The PDK used here is IHP SG13G2 with a modified .lib file: the timing, capacitance and power values were changed, while the .lef, .gds and wire RC files are unchanged. All results below are for the modified .lib, and differ from what the original PDK gives.

[config.mk]
export PLATFORM = ihp-sg13g2
export DESIGN_NAME = result_tx_scheduler
export DESIGN_NICKNAME = d
export VERILOG_FILES = /design/src/rtl/result_tx_scheduler.sv
export SDC_FILE = /design/constraint.sdc
export NUM_CORES = 1
export LEC_CHECK = 0
export ABC_CLOCK_PERIOD_IN_PS = 1950
export BUFFER_PORTS_ARGS = -buffer_cell sg13g2_buf_2
export CAP_MARGIN = 20
export CORE_MARGIN = 30
export CORE_UTILIZATION = 52
export DETAILED_ROUTE_END_ITERATION = 8
export LIB_FILES = /design/modified/sg13g2_stdcell_typ_1p20V_25C.lib
export PLACE_DENSITY = 0.83
export SLEW_MARGIN = 0
export SYNTH_ARGS = -nofsm -noshare
export SYNTH_HDL_FRONTEND = slang
export SYNTH_SLANG_ARGS = --single-unit
[constraint.sdc]
create_clock -name clk -period 1.95 [get_ports clk]
set_input_delay 0.195 -clock clk [delete_from_list [all_inputs] [get_ports clk]]
set_output_delay 0.195 -clock clk [all_outputs]
set_load 0.005 [all_outputs]
[src/rtl/result_tx_scheduler.sv]
// Serialises SMA/EMA results into 3-byte UART frames (tag, LSB, MSB), one pending
// slot per channel, round-robin arbitration on ties and sticky per-channel drop flags.
module result_tx_scheduler #(
  parameter logic [7:0] TAG_SMA = 8'hA1,
  parameter logic [7:0] TAG_EMA = 8'hA2
) (
  input  logic        clk,
  input  logic        reset_n,
  input  logic        sma_valid,
  input  logic [15:0] sma_result,
  input  logic        ema_valid,
  input  logic [15:0] ema_result,
  input  logic        tx_ready,
  output logic        tx_send,
  output logic [7:0]  tx_data,
  output logic        busy,
  output logic        sma_ovf,
  output logic        ema_ovf,
  output logic [15:0] frames_sent
);

  localparam logic [2:0] ST_IDLE   = 3'd0;
  localparam logic [2:0] ST_TAG    = 3'd1;
  localparam logic [2:0] ST_HOLD_T = 3'd2;
  localparam logic [2:0] ST_LSB    = 3'd3;
  localparam logic [2:0] ST_HOLD_L = 3'd4;
  localparam logic [2:0] ST_MSB    = 3'd5;
  localparam logic [2:0] ST_HOLD_M = 3'd6;

  localparam logic CH_SMA = 1'b0;
  localparam logic CH_EMA = 1'b1;

  logic [2:0]  state_q, state_d;
  logic        sma_pend_q, sma_pend_d;
  logic        ema_pend_q, ema_pend_d;
  logic [15:0] sma_word_q, sma_word_d;
  logic [15:0] ema_word_q, ema_word_d;
  logic        last_grant_q, last_grant_d;
  logic [15:0] frame_word_q, frame_word_d;
  logic [7:0]  tag_q, tag_d;
  logic        tx_send_q, tx_send_d;
  logic [7:0]  tx_data_q, tx_data_d;
  logic        sma_ovf_q, sma_ovf_d;
  logic        ema_ovf_q, ema_ovf_d;
  logic [15:0] frames_sent_q, frames_sent_d;
  logic        grant_sma, grant_ema;
  logic        sma_pend_left, ema_pend_left;

  always_comb begin
    state_d       = state_q;
    last_grant_d  = last_grant_q;
    frame_word_d  = frame_word_q;
    tag_d         = tag_q;
    tx_send_d     = 1'b0;
    tx_data_d     = tx_data_q;
    frames_sent_d = frames_sent_q;
    grant_sma     = 1'b0;
    grant_ema     = 1'b0;

    case (state_q)
      ST_IDLE: begin
        // SMA wins a tie only when EMA held the previous grant
        if (sma_pend_q && (!ema_pend_q || last_grant_q == CH_EMA)) begin
          grant_sma = 1'b1;
        end else if (ema_pend_q) begin
          grant_ema = 1'b1;
        end
        if (grant_sma) begin
          frame_word_d = sma_word_q;
          tag_d        = TAG_SMA;
          last_grant_d = CH_SMA;
          state_d      = ST_TAG;
        end else if (grant_ema) begin
          frame_word_d = ema_word_q;
          tag_d        = TAG_EMA;
          last_grant_d = CH_EMA;
          state_d      = ST_TAG;
        end
      end
      ST_TAG: begin
        if (tx_ready) begin
          tx_send_d = 1'b1;
          tx_data_d = tag_q;
          state_d   = ST_HOLD_T;
        end
      end
      ST_HOLD_T: state_d = ST_LSB;
      ST_LSB: begin
        if (tx_ready) begin
          tx_send_d = 1'b1;
          tx_data_d = frame_word_q[7:0];
          state_d   = ST_HOLD_L;
        end
      end
      ST_HOLD_L: state_d = ST_MSB;
      ST_MSB: begin
        if (tx_ready) begin
          tx_send_d = 1'b1;
          tx_data_d = frame_word_q[15:8];
          state_d   = ST_HOLD_M;
        end
      end
      ST_HOLD_M: begin
        frames_sent_d = frames_sent_q + 16'd1;
        state_d       = ST_IDLE;
      end
      default: state_d = ST_IDLE;
    endcase
  end

  // A slot granted on this edge is free again, so a same-edge strobe refills it
  always_comb begin
    sma_pend_left = sma_pend_q & ~grant_sma;
    ema_pend_left = ema_pend_q & ~grant_ema;
    sma_pend_d    = sma_pend_left;
    ema_pend_d    = ema_pend_left;
    sma_word_d    = sma_word_q;
    ema_word_d    = ema_word_q;
    sma_ovf_d     = sma_ovf_q;
    ema_ovf_d     = ema_ovf_q;
    if (sma_valid) begin
      if (sma_pend_left) begin
        sma_ovf_d = 1'b1;
      end else begin
        sma_pend_d = 1'b1;
        sma_word_d = sma_result;
      end
    end
    if (ema_valid) begin
      if (ema_pend_left) begin
        ema_ovf_d = 1'b1;
      end else begin
        ema_pend_d = 1'b1;
        ema_word_d = ema_result;
      end
    end
  end

  always_ff @(posedge clk) begin
    if (!reset_n) begin
      state_q       <= ST_IDLE;
      sma_pend_q    <= 1'b0;
      ema_pend_q    <= 1'b0;
      sma_word_q    <= 16'h0000;
      ema_word_q    <= 16'h0000;
      last_grant_q  <= CH_EMA;
      frame_word_q  <= 16'h0000;
      tag_q         <= 8'h00;
      tx_send_q     <= 1'b0;
      tx_data_q     <= 8'h00;
      sma_ovf_q     <= 1'b0;
      ema_ovf_q     <= 1'b0;
      frames_sent_q <= 16'h0000;
    end else begin
      state_q       <= state_d;
      sma_pend_q    <= sma_pend_d;
      ema_pend_q    <= ema_pend_d;
      sma_word_q    <= sma_word_d;
      ema_word_q    <= ema_word_d;
      last_grant_q  <= last_grant_d;
      frame_word_q  <= frame_word_d;
      tag_q         <= tag_d;
      tx_send_q     <= tx_send_d;
      tx_data_q     <= tx_data_d;
      sma_ovf_q     <= sma_ovf_d;
      ema_ovf_q     <= ema_ovf_d;
      frames_sent_q <= frames_sent_d;
    end
  end

  assign tx_send     = tx_send_q;
  assign tx_data     = tx_data_q;
  assign busy        = (state_q != ST_IDLE);
  assign sma_ovf     = sma_ovf_q;
  assign ema_ovf     = ema_ovf_q;
  assign frames_sent = frames_sent_q;

endmodule

[ihp-sg13g2_excerpts/config.mk]
# Some lines of ihp-sg13g2/config.mk
# The design's config.mk overrides what is set with ?=.
export DONT_USE_CELLS += \
sg13g2_lgcp_1 \
sg13g2_sighold \
sg13g2_slgcp_1 \
sg13g2_dfrbp_2
export CORE_MARGIN ?= 17.5
export PLACE_DENSITY ?= 0.65
export MIN_ROUTING_LAYER    ?= Metal2
export MAX_ROUTING_LAYER    ?= Metal5
[ihp-sg13g2_excerpts/tech.lef]
# Some lines of ihp-sg13g2/lef/sg13g2_tech.lef
LAYER Metal1
  TYPE ROUTING ;
  DIRECTION HORIZONTAL ;
  PITCH 0.42 ;
  WIDTH 0.16 ;
END Metal1
LAYER Metal2
  TYPE ROUTING ;
  DIRECTION VERTICAL ;
  PITCH 0.48 ;
  WIDTH 0.20 ;
END Metal2
LAYER Metal3
  TYPE ROUTING ;
  DIRECTION HORIZONTAL ;
  PITCH 0.42 ;
  WIDTH 0.20 ;
END Metal3
LAYER Metal4
  TYPE ROUTING ;
  DIRECTION VERTICAL ;
  PITCH 0.48 ;
  WIDTH 0.20 ;
END Metal4
LAYER Metal5
  TYPE ROUTING ;
  DIRECTION HORIZONTAL ;
  PITCH 0.42 ;
  WIDTH 0.20 ;
END Metal5
# Some lines of ihp-sg13g2/lef/sg13g2_stdcell.lef
SITE CoreSite
  CLASS CORE ;
  SIZE 0.48 BY 3.78 ;
END CoreSite
[ihp-sg13g2_excerpts/setRC.tcl]
# Some lines of ihp-sg13g2/setRC.tcl
# kohm/um and pF/um, for estimates until the routed wires are extracted.
set_layer_rc -layer Metal2 -resistance 2.53519E-03 -capacitance 1.69121E-04
set_layer_rc -layer Metal3 -resistance 1.54329E-03 -capacitance 1.82832E-04
set_layer_rc -layer Metal4 -resistance 6.31424E-04 -capacitance 1.66454E-04
set_layer_rc -layer Metal5 -resistance 6.84051E-04 -capacitance 8.57431E-05
set_wire_rc -signal -resistance 2.07259E-03 -capacitance 1.73072E-04
set_wire_rc -clock -resistance 2.48603E-03 -capacitance 1.44812E-04
[ihp-sg13g2_excerpts/modified/cells.lib]
/* modified .lib: these are not the original PDK's values */
/* An excerpt, not the whole library; the values are the modified ones that the flow read. Cells:
   for some kinds of gate, the type with the most instances after synthesis of run 1. Some cells of
   the worst setup path after layout of run 1 are included. Delay tables are given for some arcs of
   that path, cut to the rows and columns near its slews and loads. Further tables are examples,
   with their first few index points only. Everything else is left out. */
/* /design/modified/sg13g2_stdcell_typ_1p20V_25C.lib (modified) */
library (sg13g2_stdcell_typ_1p20V_25C) {
  delay_model : table_lookup;
  capacitive_load_unit (1,pf);
  leakage_power_unit : "1pW";
  time_unit : "1ns";
  voltage_unit : "1V";
  input_threshold_pct_fall : 50;
  input_threshold_pct_rise : 50;
  nom_voltage : 1.2;
  output_threshold_pct_fall : 50;
  output_threshold_pct_rise : 50;
  slew_lower_threshold_pct_fall : 20;
  slew_lower_threshold_pct_rise : 20;
  slew_upper_threshold_pct_fall : 80;
  slew_upper_threshold_pct_rise : 80;
  power_lut_template (POWER_7x7ds1) {
    variable_1 : input_transition_time;
    variable_2 : total_output_net_capacitance;
  }
  lu_table_template (TIMING_DELAY_7x7ds1) {
    variable_1 : input_net_transition;
    variable_2 : total_output_net_capacitance;
  }
  power_lut_template (passive_POWER_7x1ds1) {
    variable_1 : input_transition_time;
  }
  cell (sg13g2_a21oi_1) {
    area : 9.072;
    cell_leakage_power : 66.3967;
    pin (Y) {
      direction : "output";
      function : "!((A1*A2)+B1)";
      timing () {
        related_pin : "A1";
        timing_sense : negative_unate;
        timing_type : combinational;
        cell_rise (TIMING_DELAY_7x7ds1) {
          index_1 ("0.0186, 0.0966, 0.174");
          index_2 ("0.001, 0.0234, 0.039");
          values ( \
            "0.0858457, 0.327026, 0.491787", \
            "0.132945, 0.386426, 0.551963", \
            "0.158728, 0.436367, 0.60401" \
          );
        }
      }
    }
    pin (A1) {
      direction : "input";
      capacitance : 0.00352629;
    }
    pin (A2) {
      direction : "input";
      capacitance : 0.0035679;
    }
    pin (B1) {
      direction : "input";
      capacitance : 0.0033676;
    }
  }
  cell (sg13g2_and2_1) {
    area : 9.072;
    cell_leakage_power : 81.1899;
    pin (X) {
      direction : "output";
      function : "(A*B)";
      internal_power () {
        related_pin : "B";
        rise_power (POWER_7x7ds1) {
          index_1 ("0.0186, 0.0966");
          index_2 ("0.001, 0.0234");
          values ( \
            "0.00524454, 0.00551466", \
            "0.00507908, 0.00532089" \
          );
        }
      }
    }
    pin (A) {
      direction : "input";
      capacitance : 0.00361044;
    }
    pin (B) {
      direction : "input";
      capacitance : 0.00360129;
    }
  }
  cell (sg13g2_and3_1) {
    area : 12.7008;
    pin (X) {
      direction : "output";
      function : "(A*B*C)";
      timing () {
        related_pin : "A";
        timing_sense : positive_unate;
        timing_type : combinational;
        cell_rise (TIMING_DELAY_7x7ds1) {
          index_1 ("0.0186, 0.0966");
          index_2 ("0.001, 0.0234");
          values ( \
            "0.151033, 0.278053", \
            "0.204456, 0.332334" \
          );
        }
      }
    }
    pin (A) {
      direction : "input";
      capacitance : 0.00360072;
    }
    pin (B) {
      direction : "input";
      capacitance : 0.00357046;
    }
    pin (C) {
      direction : "input";
      capacitance : 0.00358192;
    }
  }
  cell (sg13g2_buf_1) {
    area : 7.2576;
    cell_leakage_power : 51.849;
    pin (X) {
      direction : "output";
      function : "A";
    }
    pin (A) {
      direction : "input";
      capacitance : 0.002535;
    }
  }
  cell (sg13g2_buf_16) {
    area : 45.36;
    pin (X) {
      direction : "output";
      function : "A";
      timing () {
        related_pin : "A";
        timing_sense : positive_unate;
        timing_type : combinational;
        cell_rise (TIMING_DELAY_7x7ds1) {
          index_1 ("0.0186, 0.0966");
          index_2 ("0.001, 0.3744");
          values ( \
            "0.0761187, 0.176721", \
            "0.12731, 0.229535" \
          );
        }
      }
    }
    pin (A) {
      direction : "input";
      capacitance : 0.0190959;
    }
  }
  cell (sg13g2_dfrbpq_1) {
    area : 48.9888;
    cell_leakage_power : 382.887;
    pin (Q) {
      direction : "output";
      function : "IQ";
    }
    pin (CLK) {
      direction : "input";
      capacitance : 0.00371137;
      internal_power () {
        rise_power (passive_POWER_7x1ds1) {
          index_1 ("0.0186, 0.0966, 0.174");
          values ( \
            "0.00972118, 0.00938124, 0.00940447" \
          );
        }
      }
    }
    pin (D) {
      direction : "input";
      capacitance : 0.00190229;
    }
    pin (RESET_B) {
      direction : "input";
      capacitance : 0.00681612;
    }
    ff (IQ,IQN) {
      clear : "RESET_B'";
      clocked_on : "CLK";
      next_state : "D";
    }
  }
  cell (sg13g2_dfrbpq_2) {
    area : 50.8032;
    pin (Q) {
      direction : "output";
      function : "IQ";
      timing () {
        related_pin : "CLK";
        timing_sense : non_unate;
        timing_type : rising_edge;
        cell_fall (TIMING_DELAY_7x7ds1) {
          index_1 ("0.0186, 0.0966, 0.174");
          index_2 ("0.001, 0.0468");
          values ( \
            "0.303569, 0.417088", \
            "0.371959, 0.485347", \
            "0.418032, 0.531411" \
          );
        }
      }
    }
    pin (CLK) {
      direction : "input";
      capacitance : 0.00372394;
    }
    pin (D) {
      direction : "input";
      capacitance : 0.0019072;
    }
    pin (RESET_B) {
      direction : "input";
      capacitance : 0.00687516;
    }
    ff (IQ,IQN) {
      clear : "RESET_B'";
      clocked_on : "CLK";
      next_state : "D";
    }
  }
  cell (sg13g2_inv_1) {
    area : 5.4432;
    cell_leakage_power : 29.6115;
    pin (Y) {
      direction : "output";
      function : "!(A)";
    }
    pin (A) {
      direction : "input";
      capacitance : 0.00381371;
    }
  }
  cell (sg13g2_inv_4) {
    area : 10.8864;
    pin (Y) {
      direction : "output";
      function : "!(A)";
      timing () {
        related_pin : "A";
        timing_sense : negative_unate;
        timing_type : combinational;
        cell_fall (TIMING_DELAY_7x7ds1) {
          index_1 ("0.0186, 0.0966");
          index_2 ("0.001, 0.0936, 0.156");
          values ( \
            "0.0294389, 0.130527, 0.193567", \
            "0.0578843, 0.212995, 0.281574" \
          );
        }
      }
    }
    pin (A) {
      direction : "input";
      capacitance : 0.0149241;
    }
  }
  cell (sg13g2_mux2_1) {
    area : 18.144;
    cell_leakage_power : 142.877;
    pin (X) {
      direction : "output";
      function : "(!S*A0)+(S*A1)";
      timing () {
        related_pin : "A0";
        timing_sense : positive_unate;
        timing_type : combinational;
        cell_rise (TIMING_DELAY_7x7ds1) {
          index_1 ("0.0186, 0.0966, 0.174");
          index_2 ("0.001, 0.0234");
          values ( \
            "0.108867, 0.206182", \
            "0.157805, 0.255578", \
            "0.191107, 0.290111" \
          );
        }
      }
      internal_power () {
        related_pin : "S";
        rise_power (POWER_7x7ds1) {
          index_1 ("0.0186, 0.0966, 0.174");
          index_2 ("0.001, 0.0234, 0.039");
          values ( \
            "0.00934907, 0.00974109, 0.00976942", \
            "0.00925499, 0.00962713, 0.00968728", \
            "0.00922286, 0.00952207, 0.00958552" \
          );
        }
      }
    }
    pin (A0) {
      direction : "input";
      capacitance : 0.00339227;
    }
    pin (A1) {
      direction : "input";
      capacitance : 0.00351922;
    }
    pin (S) {
      direction : "input";
      capacitance : 0.00616138;
    }
  }
  cell (sg13g2_nand3_1) {
    area : 9.072;
    cell_leakage_power : 36.6176;
    pin (Y) {
      direction : "output";
      function : "!(A*B*C)";
      timing () {
        related_pin : "A";
        timing_sense : negative_unate;
        timing_type : combinational;
        cell_rise (TIMING_DELAY_7x7ds1) {
          index_1 ("0.0186, 0.0966, 0.174");
          index_2 ("0.001, 0.0234, 0.039");
          values ( \
            "0.0327918, 0.114416, 0.169761", \
            "0.0630966, 0.169431, 0.226556", \
            "0.0781344, 0.213149, 0.276858" \
          );
        }
      }
    }
    pin (A) {
      direction : "input";
      capacitance : 0.00351332;
    }
    pin (B) {
      direction : "input";
      capacitance : 0.00367158;
    }
    pin (C) {
      direction : "input";
      capacitance : 0.00363459;
    }
  }
  cell (sg13g2_nor2_1) {
    area : 7.2576;
    cell_leakage_power : 48.9249;
    pin (Y) {
      direction : "output";
      function : "!(A+B)";
    }
    pin (A) {
      direction : "input";
      capacitance : 0.00416573;
    }
    pin (B) {
      direction : "input";
      capacitance : 0.00399911;
    }
  }
  cell (sg13g2_nor3_2) {
    area : 16.3296;
    pin (Y) {
      direction : "output";
      function : "!(A+B+C)";
      timing () {
        related_pin : "A";
        timing_sense : negative_unate;
        timing_type : combinational;
        cell_rise (TIMING_DELAY_7x7ds1) {
          index_1 ("0.0186, 0.0966, 0.174");
          index_2 ("0.001, 0.0468, 0.078");
          values ( \
            "0.121487, 0.477653, 0.716582", \
            "0.165109, 0.525256, 0.76505", \
            "0.191008, 0.563078, 0.802942" \
          );
        }
      }
      timing () {
        related_pin : "C";
        timing_sense : negative_unate;
        timing_type : combinational;
        cell_fall (TIMING_DELAY_7x7ds1) {
          index_1 ("0.0966, 0.174, 0.3294");
          index_2 ("0.001, 0.0468, 0.078");
          values ( \
            "0.0754995, 0.211342, 0.276453", \
            "0.0946396, 0.271783, 0.348202", \
            "0.117831, 0.362172, 0.459863" \
          );
        }
      }
    }
    pin (A) {
      direction : "input";
      capacitance : 0.00789078;
    }
    pin (B) {
      direction : "input";
      capacitance : 0.00787997;
    }
    pin (C) {
      direction : "input";
      capacitance : 0.00763343;
    }
  }
  cell (sg13g2_o21ai_1) {
    area : 9.072;
    cell_leakage_power : 74.7176;
    pin (Y) {
      direction : "output";
      function : "!((A1+A2)*B1)";
      timing () {
        related_pin : "A1";
        timing_sense : negative_unate;
        timing_type : combinational;
        cell_rise (TIMING_DELAY_7x7ds1) {
          index_1 ("0.0186, 0.0966, 0.174");
          index_2 ("0.001, 0.0234");
          values ( \
            "0.0741941, 0.248226", \
            "0.105837, 0.284196", \
            "0.126411, 0.314979" \
          );
        }
      }
    }
    pin (A1) {
      direction : "input";
      capacitance : 0.00313554;
    }
    pin (A2) {
      direction : "input";
      capacitance : 0.00310676;
    }
    pin (B1) {
      direction : "input";
      capacitance : 0.00298496;
    }
  }
  cell (sg13g2_or2_1) {
    area : 9.072;
    cell_leakage_power : 103.406;
    pin (X) {
      direction : "output";
      function : "(A+B)";
      timing () {
        related_pin : "A";
        timing_sense : positive_unate;
        timing_type : combinational;
        cell_rise (TIMING_DELAY_7x7ds1) {
          index_1 ("0.0186, 0.0966");
          index_2 ("0.001, 0.0234");
          values ( \
            "0.0704584, 0.152926", \
            "0.116913, 0.200035" \
          );
        }
      }
    }
    pin (A) {
      direction : "input";
      capacitance : 0.00249344;
    }
    pin (B) {
      direction : "input";
      capacitance : 0.00232009;
    }
  }
  cell (sg13g2_tiehi) {
    area : 7.2576;
    cell_leakage_power : 48.1949;
    pin (L_HI) {
      direction : "output";
      function : "1";
    }
  }
  cell (sg13g2_xnor2_1) {
    area : 14.5152;
    cell_leakage_power : 87.6452;
    pin (Y) {
      direction : "output";
      function : "!(A^B)";
      timing () {
        related_pin : "A";
        timing_sense : non_unate;
        timing_type : combinational;
        cell_rise (TIMING_DELAY_7x7ds1) {
          index_1 ("0.0186, 0.0966");
          index_2 ("0.001, 0.0234");
          values ( \
            "0.056028, 0.192007", \
            "0.0843959, 0.22514" \
          );
        }
      }
    }
    pin (A) {
      direction : "input";
      capacitance : 0.00556557;
    }
    pin (B) {
      direction : "input";
      capacitance : 0.00503743;
    }
  }
}
(results with the modified .lib)
==> The excerpt's cells in the synthesized netlist of run 1 <==
{ "synth_cell_usage": {"columns": ["cell_type", "count", "total_area_um2"], "rows": [
  ["dfrbpq_1", 84, 4115.1],
  ["and2_1", 69, 626.0],
  ["o21ai_1", 43, 390.1],
  ["mux2_1", 37, 671.3],
  ["nor2_1", 36, 261.3],
  ["a21oi_1", 23, 208.7],
  ["buf_1", 22, 159.7],
  ["nand3_1", 18, 163.3],
  ["and3_1", 16, 203.2],
  ["inv_1", 13, 70.8],
  ["xnor2_1", 7, 101.6],
  ["nor3_2", 6, 98.0],
  ["or2_1", 3, 27.2],
  ["buf_16", 1, 45.4],
  ["inv_4", 1, 10.9],
  ["tiehi", 1, 7.3],
  ["other types (18)", 72, 812.9],
  ["total", 452, 7972.5]
]} }

==> Worst setup path after layout of run 1, arc by arc <==
Extracted parasitics: loads include the wires, and delays are computed at the effective capacitance, not at the whole load.
{ "layout_path_start": {"path_kind": "register to register", "launch_clock_arrival_ns": 0.5014} }
{ "layout_path_arcs": {"columns": ["cell_type", "arc", "edge_in_out", "input_wire_delay_ns", "input_transition_ns", "fanout", "load_pF", "cell_delay_ns"], "rows": [
  ["dfrbpq_2", "CLK to Q", "rise to fall", 0.0000, 0.0577, 2, 0.0196, 0.3839],
  ["nor3_2", "A to Y", "fall to rise", 0.0002, 0.0777, 1, 0.0121, 0.2417],
  ["buf_8", "A to X", "rise to rise", 0.0002, 0.1959, 4, 0.0405, 0.1896],
  ["inv_4", "A to Y", "rise to fall", 0.0004, 0.0544, 2, 0.0130, 0.0588],
  ["nor2_2", "B to Y", "fall to rise", 0.0002, 0.0389, 2, 0.0229, 0.1854],
  ["buf_8", "A to X", "rise to rise", 0.0002, 0.2024, 7, 0.0750, 0.2104],
  ["buf_16", "A to X", "rise to rise", 0.0018, 0.0747, 8, 0.0422, 0.1240],
  ["and3_1", "A to X", "rise to rise", 0.0005, 0.0360, 1, 0.0130, 0.2310],
  ["nor3_2", "C to Y", "rise to fall", 0.0002, 0.1162, 1, 0.0025, 0.0851]
]} }
{ "layout_capture": {"arrival_time_ns": 2.2148, "t_required_ns": 2.1990, "path_slack_ns": -0.0158} }

(results with the modified .lib)
==> summary.md, run 1 <==
| Metric | Value |
|---|---|
| Run status | `finished, violations left` |
| Failing checks | `max-fanout violations, negative setup slack` |
| Setup violations, final | `5` |
| I/O pin total | `65` |
| Detailed Route WL | `between 15000 and 20000 microns` |
| N_diodes | `0` |
| Final min period | `1.966 ns` |
| Metal4 wire length | `680 microns` |
| Starting density of the core | `a little over half` |
| Worst Tran Pin Value | `roughly 0.37 ns` |
| Sequential fraction of the synthesis area | `about half` |
| Residual DRC | `0` |
| Hold Crit Class | `input port to register` |
| Max Cap Viol | `0` |
| Final setup skew | `a little under 0.008 ns` |
| Hold Fails Final Rpt | `0` |
| Mapped Cells | `~450` |
| Max frequency | `508.7 MHz` |
| Fin crit share | `100.8%` |
| Fin. max-slew vios | `0` |
| RSZ-0062 raised after global routing | `true` |
| CTS tree | `done` |
| WL Metal3 | `roughly 6700 microns` |
| Root buffer cell | `buf_4` |
| Worst Setup Start Kind | `register` |
| GRT Resource Usage Total | `just over 6%` |
| Mapped cell area | `7972 sq um` |
| CP Data Required Time | `2.20 ns` |
| Num CTS Buffers | `17` |
| Largest net degree at the start of global routing | `17` |
| CP Cell Sequence | `nor3_2 > buf_8 > inv_4 > nor2_2 > buf_8 > buf_16 > and3_1 > nor3_2` |
| Avg WL per Cell | `between 20 and 25 microns` |
| Most frequent cells in the layout | `tiehi (84), dfrbpq_1 (81), buf_2 (79), and2_1 (69), buf_1 (55)` |
| Clock slew at reported path FFs | `approximately 0.06 ns` |
| WS Path Type | `register to register` |
| Layout Cells excl Fill | `between 600 and 700` |
| Crit-path max FO | `8` |
| Antenna-violating nets left | `0` |
| Die width | `between 150 and 200 microns` |
| DRT iter0 DRCs | `around 190` |
| Commonest non-fill, non-tap cell in the layout | `tiehi` |
| Top cell type's share of synthesized area | `~52%` |
| Setup TNS | `-0.05437 ns` |
| CP peak stage delay | `approximately 0.38 ns` |
| Share of cells above drive strength 1 | `23.26%` |
| Drt via density | `5.494` |
| Core Util, Final | `70.17%` |
| Synthesis Warnings | `1` |
| Area grow syn2layout | `31.34%` |
| Global route overflow | `0` |
| Worst setup EP type | `register` |
| Peak VDD IR | `0.004610 V` |
| Nets@finish | `about 720` |
| # Taps | `0` |
| Post-synth top area cell | `dfrbpq_1` |
| Clk sink count | `84` |
| Buffers & Inverters on Critical Path | `4` |
| CTS max path bufs | `2` |
| Fin worst setup slack | `-0.01581 ns` |
| Delay-heaviest family, CP | `simple AND/OR/NAND/NOR gates` |
| PD cells | `roughly 360 nW/um^2` |
| Initial antenna violation count | `0` |
| Input/output buffers | `64` |
| Critical path's slowest cell | `dfrbpq_2` |
| Yosys reg bits | `84` |
| Worst Path Arrival | `2.21 ns` |
| Syn_area_per_cell | `approximately 18 sq um` |
| Total Die Area | `33790 sq um` |
| Via count | `about 3800` |
| Slew margin rel. | `a little under nine tenths` |
| Metal2 wire length | `slightly below 9000 microns` |
| # rows | `32` |
| Worst skew pair latency | `about 0.5 ns` |
| First-pass GRT wire length | `24110 microns` |
| Tot Pwr | `approximately 3.8 mW` |
| Synth top area cells | `dfrbpq_1 (52%), mux2_1 (8.4%), and2_1 (7.9%)` |
| Vias in the first global route | `roughly 3800` |
| Pins over their fanout limit | `1` |
| Die height | `around 180 microns` |
| HPWL after DPL | `around 12000 microns` |
| Core area | `between 10000 and 15000 sq um` |
| Static Leak | `264.4 nW` |
| Pre-antenna DRT Iters | `4` |
| Dpl cells | `about 640` |
| Distinct cells, synth | `34` |
| GP Congestion | `between 0.5 and 0.6` |
| H-tree depth | `4` |
tightest hold or removal path, cell delays in order:
cell and delay (ns):
buf_2 0.10, o21ai_1 0.12, inv_1 0.07
state kept, by name, indices dropped and copies added, names as in the netlist:
signal and count:
ema_word_q 16, frame_word_q 16, frames_sent 16, sma_word_q 16
tx_data 8, state_q 3, tag_q 3, ema_ovf 1
ema_pend_q 1, last_grant_q 1, sma_ovf 1, sma_pend_q 1
tx_send 1
per-layer routing:
metal	vias up	part of all wire [%]	global-route usage (%)
Metal3	121	41	9.606
Metal2	1676	55	15.95
Metal5	-	0	0
Metal4	0	4.2	0
Metal1	1983	-	-
cells in the mapped netlist:
library cell and count:
a21o_1 1, a21oi_1 23, a21oi_2 2, a221oi_1 2, and2_1 69, and3_1 16
and4_1 1, buf_1 22, buf_16 1, buf_2 4, buf_4 1, buf_8 7
dfrbpq_1 84, inv_1 13, inv_4 1, mux2_1 37, nand2_1 11, nand2b_1 3
nand2b_2 1, nand3_1 18, nand3b_1 3, nand4_1 4, nor2_1 36, nor2_2 1
nor2b_1 7, nor3_1 19, nor3_2 6, nor4_1 2, o21ai_1 43, or2_1 3
or3_1 2, or4_1 1, tiehi 1, xnor2_1 7
kinds of logic (layout without fill, tap and decap cells):
logic type,count (synthesis),in the layout,share of synthesized area [%]
AO/OA/AOI/OAI,71,71,8.398
multiplexers,37,37,8.421
buffers and inverters,49,202,6.304
AND/OR/NAND/NOR,203,203,23.90
other,1,84,0.09103
flip-flops,84,84,51.62
XOR/XNOR,7,7,1.274
final timing paths:
kind | from | end | slack (ns) | cells past startpoint
worst max-delay path | state_q[2]$_SDFFE_PN0P_ | frame_word_q[13]$_SDFFE_PN0P_ | -0.02 | 8
worst min-delay path | ema_valid | ema_pend_q$_SDFF_PN0_ | 0.05 | 3
worst max register to register | state_q[2]$_SDFFE_PN0P_ | frame_word_q[13]$_SDFFE_PN0P_ | -0.02 | 8
worst min register to register | tag_q[0]$_SDFFE_PN0P_ | tx_data[0]$_SDFFE_PN0P_ | 0.59 | 2
power by group:
group | internal [mW] | total [mW] | switching (mW)
clock network | 0.501 | 1.04 | 0.544
logic | 0.220 | 0.489 | 0.269
registers | 2.17 | 2.22 | 0.0524
through the flow:
step,cell area (sq um),setup WS (ns),hold WS (ns)
floorplan,8662,-0.1613,0.4229
global placement,9509,0.04982,0.5460
global route,10470,-0.1420,0.06102
finish,10470,-0.01581,0.05035
detailed placement,9509,-0.03769,0.5586
CTS,10020,-0.001779,0.01971
timing repair:
item / CTS / global route
hold buffers: 0 / 1
hold endpoints to repair: 0 / 1
gates resized for setup: 8 / 41
pin swaps: 5 / 16
endpoints found under the setup margin: 14 / 58
gates cloned: 0 / 0
setup buffers: 4 / 17
cell type report:
class,count,area (sq um)
inverter,14,81.65
sequential,84,4121
clock inverter,12,65.32
multi-input combinational,318,3493
tie,84,609.6
timing repair buffer,159,1709
clock buffer,17,391.9
fill,655,4451
Note: power is estimated with default switching activity, not from simulation.
==> run 2: changes to the inputs <==
--- a/config.mk
+++ b/config.mk
@@ -13,6 +13,7 @@
 export DETAILED_ROUTE_END_ITERATION = 8
 export LIB_FILES = /design/modified/sg13g2_stdcell_typ_1p20V_25C.lib
 export PLACE_DENSITY = 0.83
+export SKIP_LAST_GASP = 1
 export SLEW_MARGIN = 0
 export SYNTH_ARGS = -nofsm -noshare
 export SYNTH_HDL_FRONTEND = slang
(results with the modified .lib)
==> run 2 against run 1 <==
  * The run still ends with max-fanout violations, negative setup slack unresolved
  * Via count is 0.16% higher
  * Cell area fell by 0.33%
  * Global-route usage unchanged
  * Maximum frequency down 0.82%
==> summary.md, run 2 (synthesis results as in run 1) <==
| Metric | Value |
|---|---|
| Final-layout fill cell count | `659 (+0.61%)` |
| Worst Tran Pin Value | `0.3877 ns (+0.02211 ns)` |
| N_diodes | `0 (unchanged)` |
| Worst R2R Start | `state_q[2]$_SDFFE_PN0P_` |
| Setup TNS | `-0.07710 ns (-0.02273 ns)` |
| Min-Delay Path Depth | `3 (unchanged)` |
| Worst Setup Start Kind | `register` |
| Clk sink count | `84 (unchanged)` |
| GP Congestion | `0.5210 (unchanged)` |
| Reg2Reg Depth | `8 (unchanged)` |
| First-pass GRT wire length | `24110 microns (unchanged)` |
| Worst Path Arrival | `2.19 ns (-0.02 ns)` |
| Most frequent cells in the layout | `tiehi (84), dfrbpq_1 (81), buf_2 (79), and2_1 (69), buf_1 (57)` |
| Residual DRC | `0 (unchanged)` |
| Final min period | `1.982 ns (+0.01623 ns)` |
| Sequential power share | `59.2% (about the same)` |
| HPWL after DPL | `12060 microns (unchanged)` |
| Fin area | `10440 sq um (-0.33%)` |
| # Taps | `0 (unchanged)` |
| CP Data Required Time | `2.16 ns (-0.04 ns)` |
| PD cells | `359.3 nW/um^2 (+0.21%)` |
| Detailed Route WL | `16240 microns (-0.64%)` |
| Fin crit share | `101.6% (+0.83 points)` |
| Nets@finish | `715 (unchanged)` |
| Metal2 wire length | `8855 microns (-1.1%)` |
| H-tree depth | `4 (unchanged)` |
| Total Die Area | `33790 sq um (unchanged)` |
| Vias in the first global route | `3806 (unchanged)` |
| Static Leak | `265.2 nW (+0.29%)` |
| Clock network power share | `27.9% (about the same)` |
| Slew margin rel. | `84.54% (-0.88 points)` |
| WS Path Type | `register to register` |
| # rows | `32 (unchanged)` |
| Setup violations, final | `5 (unchanged)` |
| Num CTS Buffers | `17 (unchanged)` |
| CTS max path bufs | `2 (unchanged)` |
| Worst skew pair latency | `0.50 ns (about the same)` |
| Drt via density | `5.503 (+0.16%)` |
| I/O pin total | `65 (unchanged)` |
| Pins over their fanout limit | `1 (unchanged)` |
| Failing checks | `max-fanout violations, negative setup slack` |
| Placed Instance Area | `9509 sq um (unchanged)` |
| CTS tree | `done` |
| Avg WL per Cell | `23.61 microns (-0.64%)` |
| Pre-CTS setup slack | `-0.03769 ns (unchanged)` |
| Metal4 wire length | `678 microns (-0.29%)` |
| Initial antenna violation count | `0 (unchanged)` |
| Starting density of the core | `53.43% (unchanged)` |
| GRT Resource Usage Total | `6.222% (unchanged)` |
| Run status | `finished, violations left` |
| Die width | `183.8 microns (unchanged)` |
| Input/output buffers | `64 (unchanged)` |
| Fin. max-slew vios | `0 (unchanged)` |
| Worst setup endpoint | `frame_word_q[12]$_SDFFE_PN0P_` |
| Largest net degree at the start of global routing | `17 (unchanged)` |
| Hold Crit Class | `input port to register` |
| WL Metal3 | `6698 microns (-0.28%)` |
| Tot Pwr | `3.750 mW (-0.12%)` |
| Core area | `14920 sq um (unchanged)` |
| Share of cells above drive strength 1 | `22.67% (-0.58 points)` |
| Peak VDD IR | `0.004609 V (about the same)` |
| DRT iter0 DRCs | `181 (-2.2%)` |
| Die height | `183.8 microns (unchanged)` |
| Global route overflow | `0 (unchanged)` |
| Antenna-violating nets left | `0 (unchanged)` |
| Clock slew at reported path FFs | `0.06 ns (about the same)` |
| Switch share | `23.01% (-0.035 points)` |
| Register-to-Register Setup Slack | `-0.03 ns (-0.02 ns)` |
| RSZ-0062 raised after global routing | `true` |
| Combinational share of power | `12.9% (about the same)` |
| Root buffer cell | `buf_4` |
| Max Cap Viol | `0 (unchanged)` |
| Fin worst setup slack | `-0.03204 ns (-0.01623 ns)` |
| Worst setup EP type | `register` |
| Area grow syn2layout | `30.91%` |
| Max frequency | `504.5 MHz (-0.82%)` |
| Final setup skew | `0.008208 ns (+0.0003643 ns)` |
| Critical R2R Capture | `frame_word_q[12]$_SDFFE_PN0P_` |
| Crit-path max FO | `7 (-1)` |
| Hold Fails Final Rpt | `0 (unchanged)` |
| Commonest non-fill, non-tap cell in the layout | `tiehi` |
| Pre-antenna DRT Iters | `4 (unchanged)` |
| Via count | `3786 (+0.16%)` |
| CP startpoint | `state_q[2]$_SDFFE_PN0P_` |
| Internal power | `2.887 mW (about the same)` |
| Sw Pwr | `0.8630 mW (-0.27%)` |
## run 2: layout make-up
type	count	area (sq um)	area share [%]
inverters	14	81.65	0.7823
multi-input cells	318	3482	33.36
clock inverters	12	65.32	0.6259
repair buffers	159	1686	16.15
clock buffers	17	391.9	3.755
tie cells	84	609.6	5.841
flip-flops and latches	84	4121	39.48
## run 2: critical path, stage by stage, from the launching register on
cell	delay [ns]
dfrbpq_2	0.38
nor3_2	0.24
buf_8	0.19
inv_4	0.06
nor2_2	0.18
buf_8	0.21
buf_1	0.14
nor2_1	0.09
nor3_1	0.19
## run 2: worst min-delay path by stage
stage	endpoint	start
final	ema_pend_q$_SDFF_PN0_	ema_valid
after global routing	ema_pend_q$_SDFF_PN0_	ema_valid
after CTS	sma_pend_q$_SDFF_PN0_	sma_valid
after detailed placement	sma_pend_q$_SDFF_PN0_	sma_valid
after global placement	sma_pend_q$_SDFF_PN0_	sma_valid
after floorplan	ema_pend_q$_SDFF_PN0_	ema_valid
## run 2: routing by layer
layer / global-route usage (%) / share of wire [%] / up-vias
Metal1: - / - / 1986
Metal2: 15.95 / 55 / 1671
Metal3: 9.606 / 41 / 125
Metal4: 0 / 4.2 / 4
Metal5: 0 / 0.068 / -
## run 2: repair_timing
action,CTS,global route
setup buffers,4,17
hold buffers,0,1
setup endpoints to repair,14,58
endpoints found under the hold margin,0,1
pin swaps,5,14
resized for setup,8,34
## run 2: power by group through the flow
stage          Combinational (mW)  Sequential (mW)  Clock, mW
4_1_cts                     0.426             2.22       1.06
3_5_place_dp                0.423             2.25          0
3_3_place_gp                0.409             2.25          0
5_1_grt                     0.529             2.23       1.13
2_1_floorplan               0.310             2.24          0
6_report                    0.485             2.22       1.04
## run 2: stage by stage
step | hold WS, ns | std cells | util, %
2_1_floorplan | 0.4229 | 535 | -
3_3_place_gp | 0.5460 | 637 | 63.73
3_5_place_dp | 0.5586 | 637 | 63.73
4_1_cts | 0.01971 | 670 | 67.17
5_1_grt | 0.06102 | 688 | 69.94
6_report | 0.05057 | 688 | 69.94
==> run 3: changes to the inputs <==
--- a/config.mk
+++ b/config.mk
@@ -13,6 +13,7 @@
 export DETAILED_ROUTE_END_ITERATION = 8
 export LIB_FILES = /design/modified/sg13g2_stdcell_typ_1p20V_25C.lib
 export PLACE_DENSITY = 0.83
+export RECOVER_POWER = 25
 export SKIP_LAST_GASP = 1
 export SLEW_MARGIN = 0
 export SYNTH_ARGS = -nofsm -noshare
(results with the modified .lib)
==> run 3 against run 2 <==
  * The flow still finishes with violations (max-fanout violations, negative setup slack)
  * Clock skew barely moved
  * Non-clock buffer count did not move
  * Register-to-register slack barely moved
  * Clock power barely moved
  * Cell area fell by 0.24%
  * Sequential cell count did not move
  * Core utilization fell by 0.17 points
  * Worst setup slack improved by 0.0021 ns
  * Combinational power barely moved
  * Clock-buffer cell count did not move
  * Critical path depth did not move
  * Via count fell by 0.90%
  * Critical endpoint unchanged
  * Largest cell class unchanged
  * Highest routed layer is now Metal4
==> summary.md, run 3 (synthesis results as in run 1) <==
| Metric | Value |
|---|---|
| Run status | `finished, violations left` |
| Failing checks | `max-fanout violations, negative setup slack` |
| Clk sink count | `84 (unchanged)` |
| Max frequency | `505.1 MHz (+0.11%)` |
| Static Leak | `265.0 nW (about the same)` |
| Via count | `3752 (-0.90%)` |
| Final setup skew | `0.008205 ns (-0.000002340 ns)` |
| Num CTS Buffers | `17 (unchanged)` |
| WS Path Type | `register to register` |
| Sw Pwr | `0.8620 mW (-0.12%)` |
| Antenna-violating nets left | `0 (unchanged)` |
| Avg WL per Cell | `23.58 microns (-0.11%)` |
| Share of cells above drive strength 1 | `20.64% (-2.0 points)` |
| CTS tree | `done` |
| Sequential power share | `59.3% (about the same)` |
| Input/output buffers | `64 (unchanged)` |
| Dpl cells | `637 (unchanged)` |
| Worst setup EP type | `register` |
| H-tree depth | `4 (unchanged)` |
| Worst Setup Start Kind | `register` |
| Fin. max-slew vios | `0 (unchanged)` |
| Area grow syn2layout | `30.59%` |
| Layout Cells excl Fill | `688 (unchanged)` |
| Final-layout fill cell count | `669 (+1.5%)` |
| Die height | `183.8 microns (unchanged)` |
| Worst R2R Start | `state_q[2]$_SDFFE_PN0P_` |
| CTS max path bufs | `2 (unchanged)` |
| Pre-CTS setup slack | `-0.03769 ns (unchanged)` |
| HPWL after DPL | `12060 microns (unchanged)` |
| Core Util, Final | `69.77% (-0.17 points)` |
| CP Data Required Time | `2.16 ns (about the same)` |
| Max Cap Viol | `0 (unchanged)` |
| Residual DRC | `0 (unchanged)` |
| PD cells | `359.9 nW/um^2 (+0.15%)` |
| Starting density of the core | `53.43% (unchanged)` |
| # rows | `32 (unchanged)` |
| Drt via density | `5.453 (-0.90%)` |
| HP Start | `ema_valid` |
| Placed Instance Area | `9509 sq um (unchanged)` |
| Switch share | `23.01% (about the same)` |
| Fin area | `10410 sq um (-0.24%)` |
| Most frequent cells in the layout | `tiehi (84), dfrbpq_1 (81), buf_1 (71), and2_1 (69), buf_2 (65)` |
| Crit-path max FO | `7 (unchanged)` |
| Setup violations, final | `4 (-1)` |
| Final min period | `1.980 ns (-0.002121 ns)` |
| CP startpoint | `state_q[2]$_SDFFE_PN0P_` |
| Initial antenna violation count | `0 (unchanged)` |
| Commonest non-fill, non-tap cell in the layout | `tiehi` |
| Clock network power share | `27.9% (about the same)` |
| Total Die Area | `33790 sq um (unchanged)` |
| GP Congestion | `0.5210 (unchanged)` |
| Clock slew at reported path FFs | `0.06 ns (about the same)` |
| Fin worst setup slack | `-0.02992 ns (+0.002121 ns)` |
| Detailed Route WL | `16230 microns (-0.11%)` |
| Peak VDD IR | `0.004607 V (about the same)` |
| Fin crit share | `101.5% (-0.11 points)` |
| RSZ-0062 raised after global routing | `true` |
| Combinational share of power | `12.9% (about the same)` |
| Tot Pwr | `3.747 mW (about the same)` |
| Pre-antenna DRT Iters | `4 (unchanged)` |
| DRT iter0 DRCs | `157 (-13%)` |
| Slew margin rel. | `85.22% (+0.68 points)` |
| Die width | `183.8 microns (unchanged)` |
| Internal power | `2.885 mW (about the same)` |
| Hold Crit Class | `input port to register` |
| Root buffer cell | `buf_4` |
| Global route overflow | `0 (unchanged)` |
| Worst Tran Pin Value | `0.3706 ns (-0.01711 ns)` |
| Pins over their fanout limit | `1 (unchanged)` |
| # Taps | `0 (unchanged)` |
| Hold Fails Final Rpt | `0 (unchanged)` |
| Setup TNS | `-0.06117 ns (+0.01593 ns)` |
| Largest net degree at the start of global routing | `17 (unchanged)` |
| N_diodes | `0 (unchanged)` |
| Worst skew pair latency | `0.50 ns (about the same)` |
| Core area | `14920 sq um (unchanged)` |
| First-pass GRT wire length | `24110 microns (unchanged)` |
| Worst Path Arrival | `2.19 ns (about the same)` |
| WHS | `0.05214 ns (+0.001571 ns)` |
| GRT Resource Usage Total | `6.222% (unchanged)` |
| Nets@finish | `715 (unchanged)` |
| Vias in the first global route | `3806 (unchanged)` |
| I/O pin total | `65 (unchanged)` |
-- run 3: final timing paths --
| check | endpoint | slack (ns) | cells after the start |
|---|---|---|---|
| hold / removal | ema_pend_q$_SDFF_PN0_ | 0.05 | 3 |
| setup / recovery | frame_word_q[12]$_SDFFE_PN0P_ | -0.03 | 8 |
| hold reg to reg | tx_data[7]$_SDFFE_PN0P_ | 0.59 | 2 |
| setup reg to reg | frame_word_q[12]$_SDFFE_PN0P_ | -0.03 | 8 |
-- run 3: power by group through the flow --
| stage | logic (mW) | registers [mW] | clock network (mW) |
|---|---|---|---|
| final | 0.482 | 2.22 | 1.04 |
| after global routing | 0.527 | 2.23 | 1.13 |
| after CTS | 0.426 | 2.22 | 1.06 |
| after detailed placement | 0.423 | 2.25 | 0 |
| after global placement | 0.409 | 2.25 | 0 |
| after floorplan | 0.310 | 2.24 | 0 |
-- run 3: routing by layer --
layer	routed length [microns]	part of all wire (%)	up-vias	GRT usage [%]
Metal2	8931	55	1662	15.95
Metal4	568	3.5	0	0
Metal3	6724	41	106	9.606
Metal1	-	-	1984	-
Metal5	0	0	-	0
-- run 3: worst max-delay path, cell delays in order (launching register included) --
cell	delay (ns)
dfrbpq_2	0.38
nor3_2	0.24
buf_8	0.19
inv_4	0.06
nor2_2	0.18
buf_8	0.21
buf_1	0.14
nor2_1	0.09
nor3_1	0.19
-- run 3: timing repair --
action	in CTS	in global routing
gates cloned	0	0
resized for setup	8	34
setup buffers	4	17
hold buffers	0	1
hold endpoints to repair	0	1
setup endpoints to repair	14	58
pin swaps	5	14
-- run 3: cell type report --
| type | instances | area [sq um] | share of cell area [%] |
|---|---|---|---|
| clock buffer | 17 | 391.9 | 3.764 |
| timing repair buffer | 159 | 1660 | 15.95 |
| inverter | 14 | 81.65 | 0.7842 |
| tie | 84 | 609.6 | 5.856 |
| multi-input combinational | 318 | 3482 | 33.44 |
| sequential | 84 | 4121 | 39.58 |
| clock inverter | 12 | 65.32 | 0.6274 |
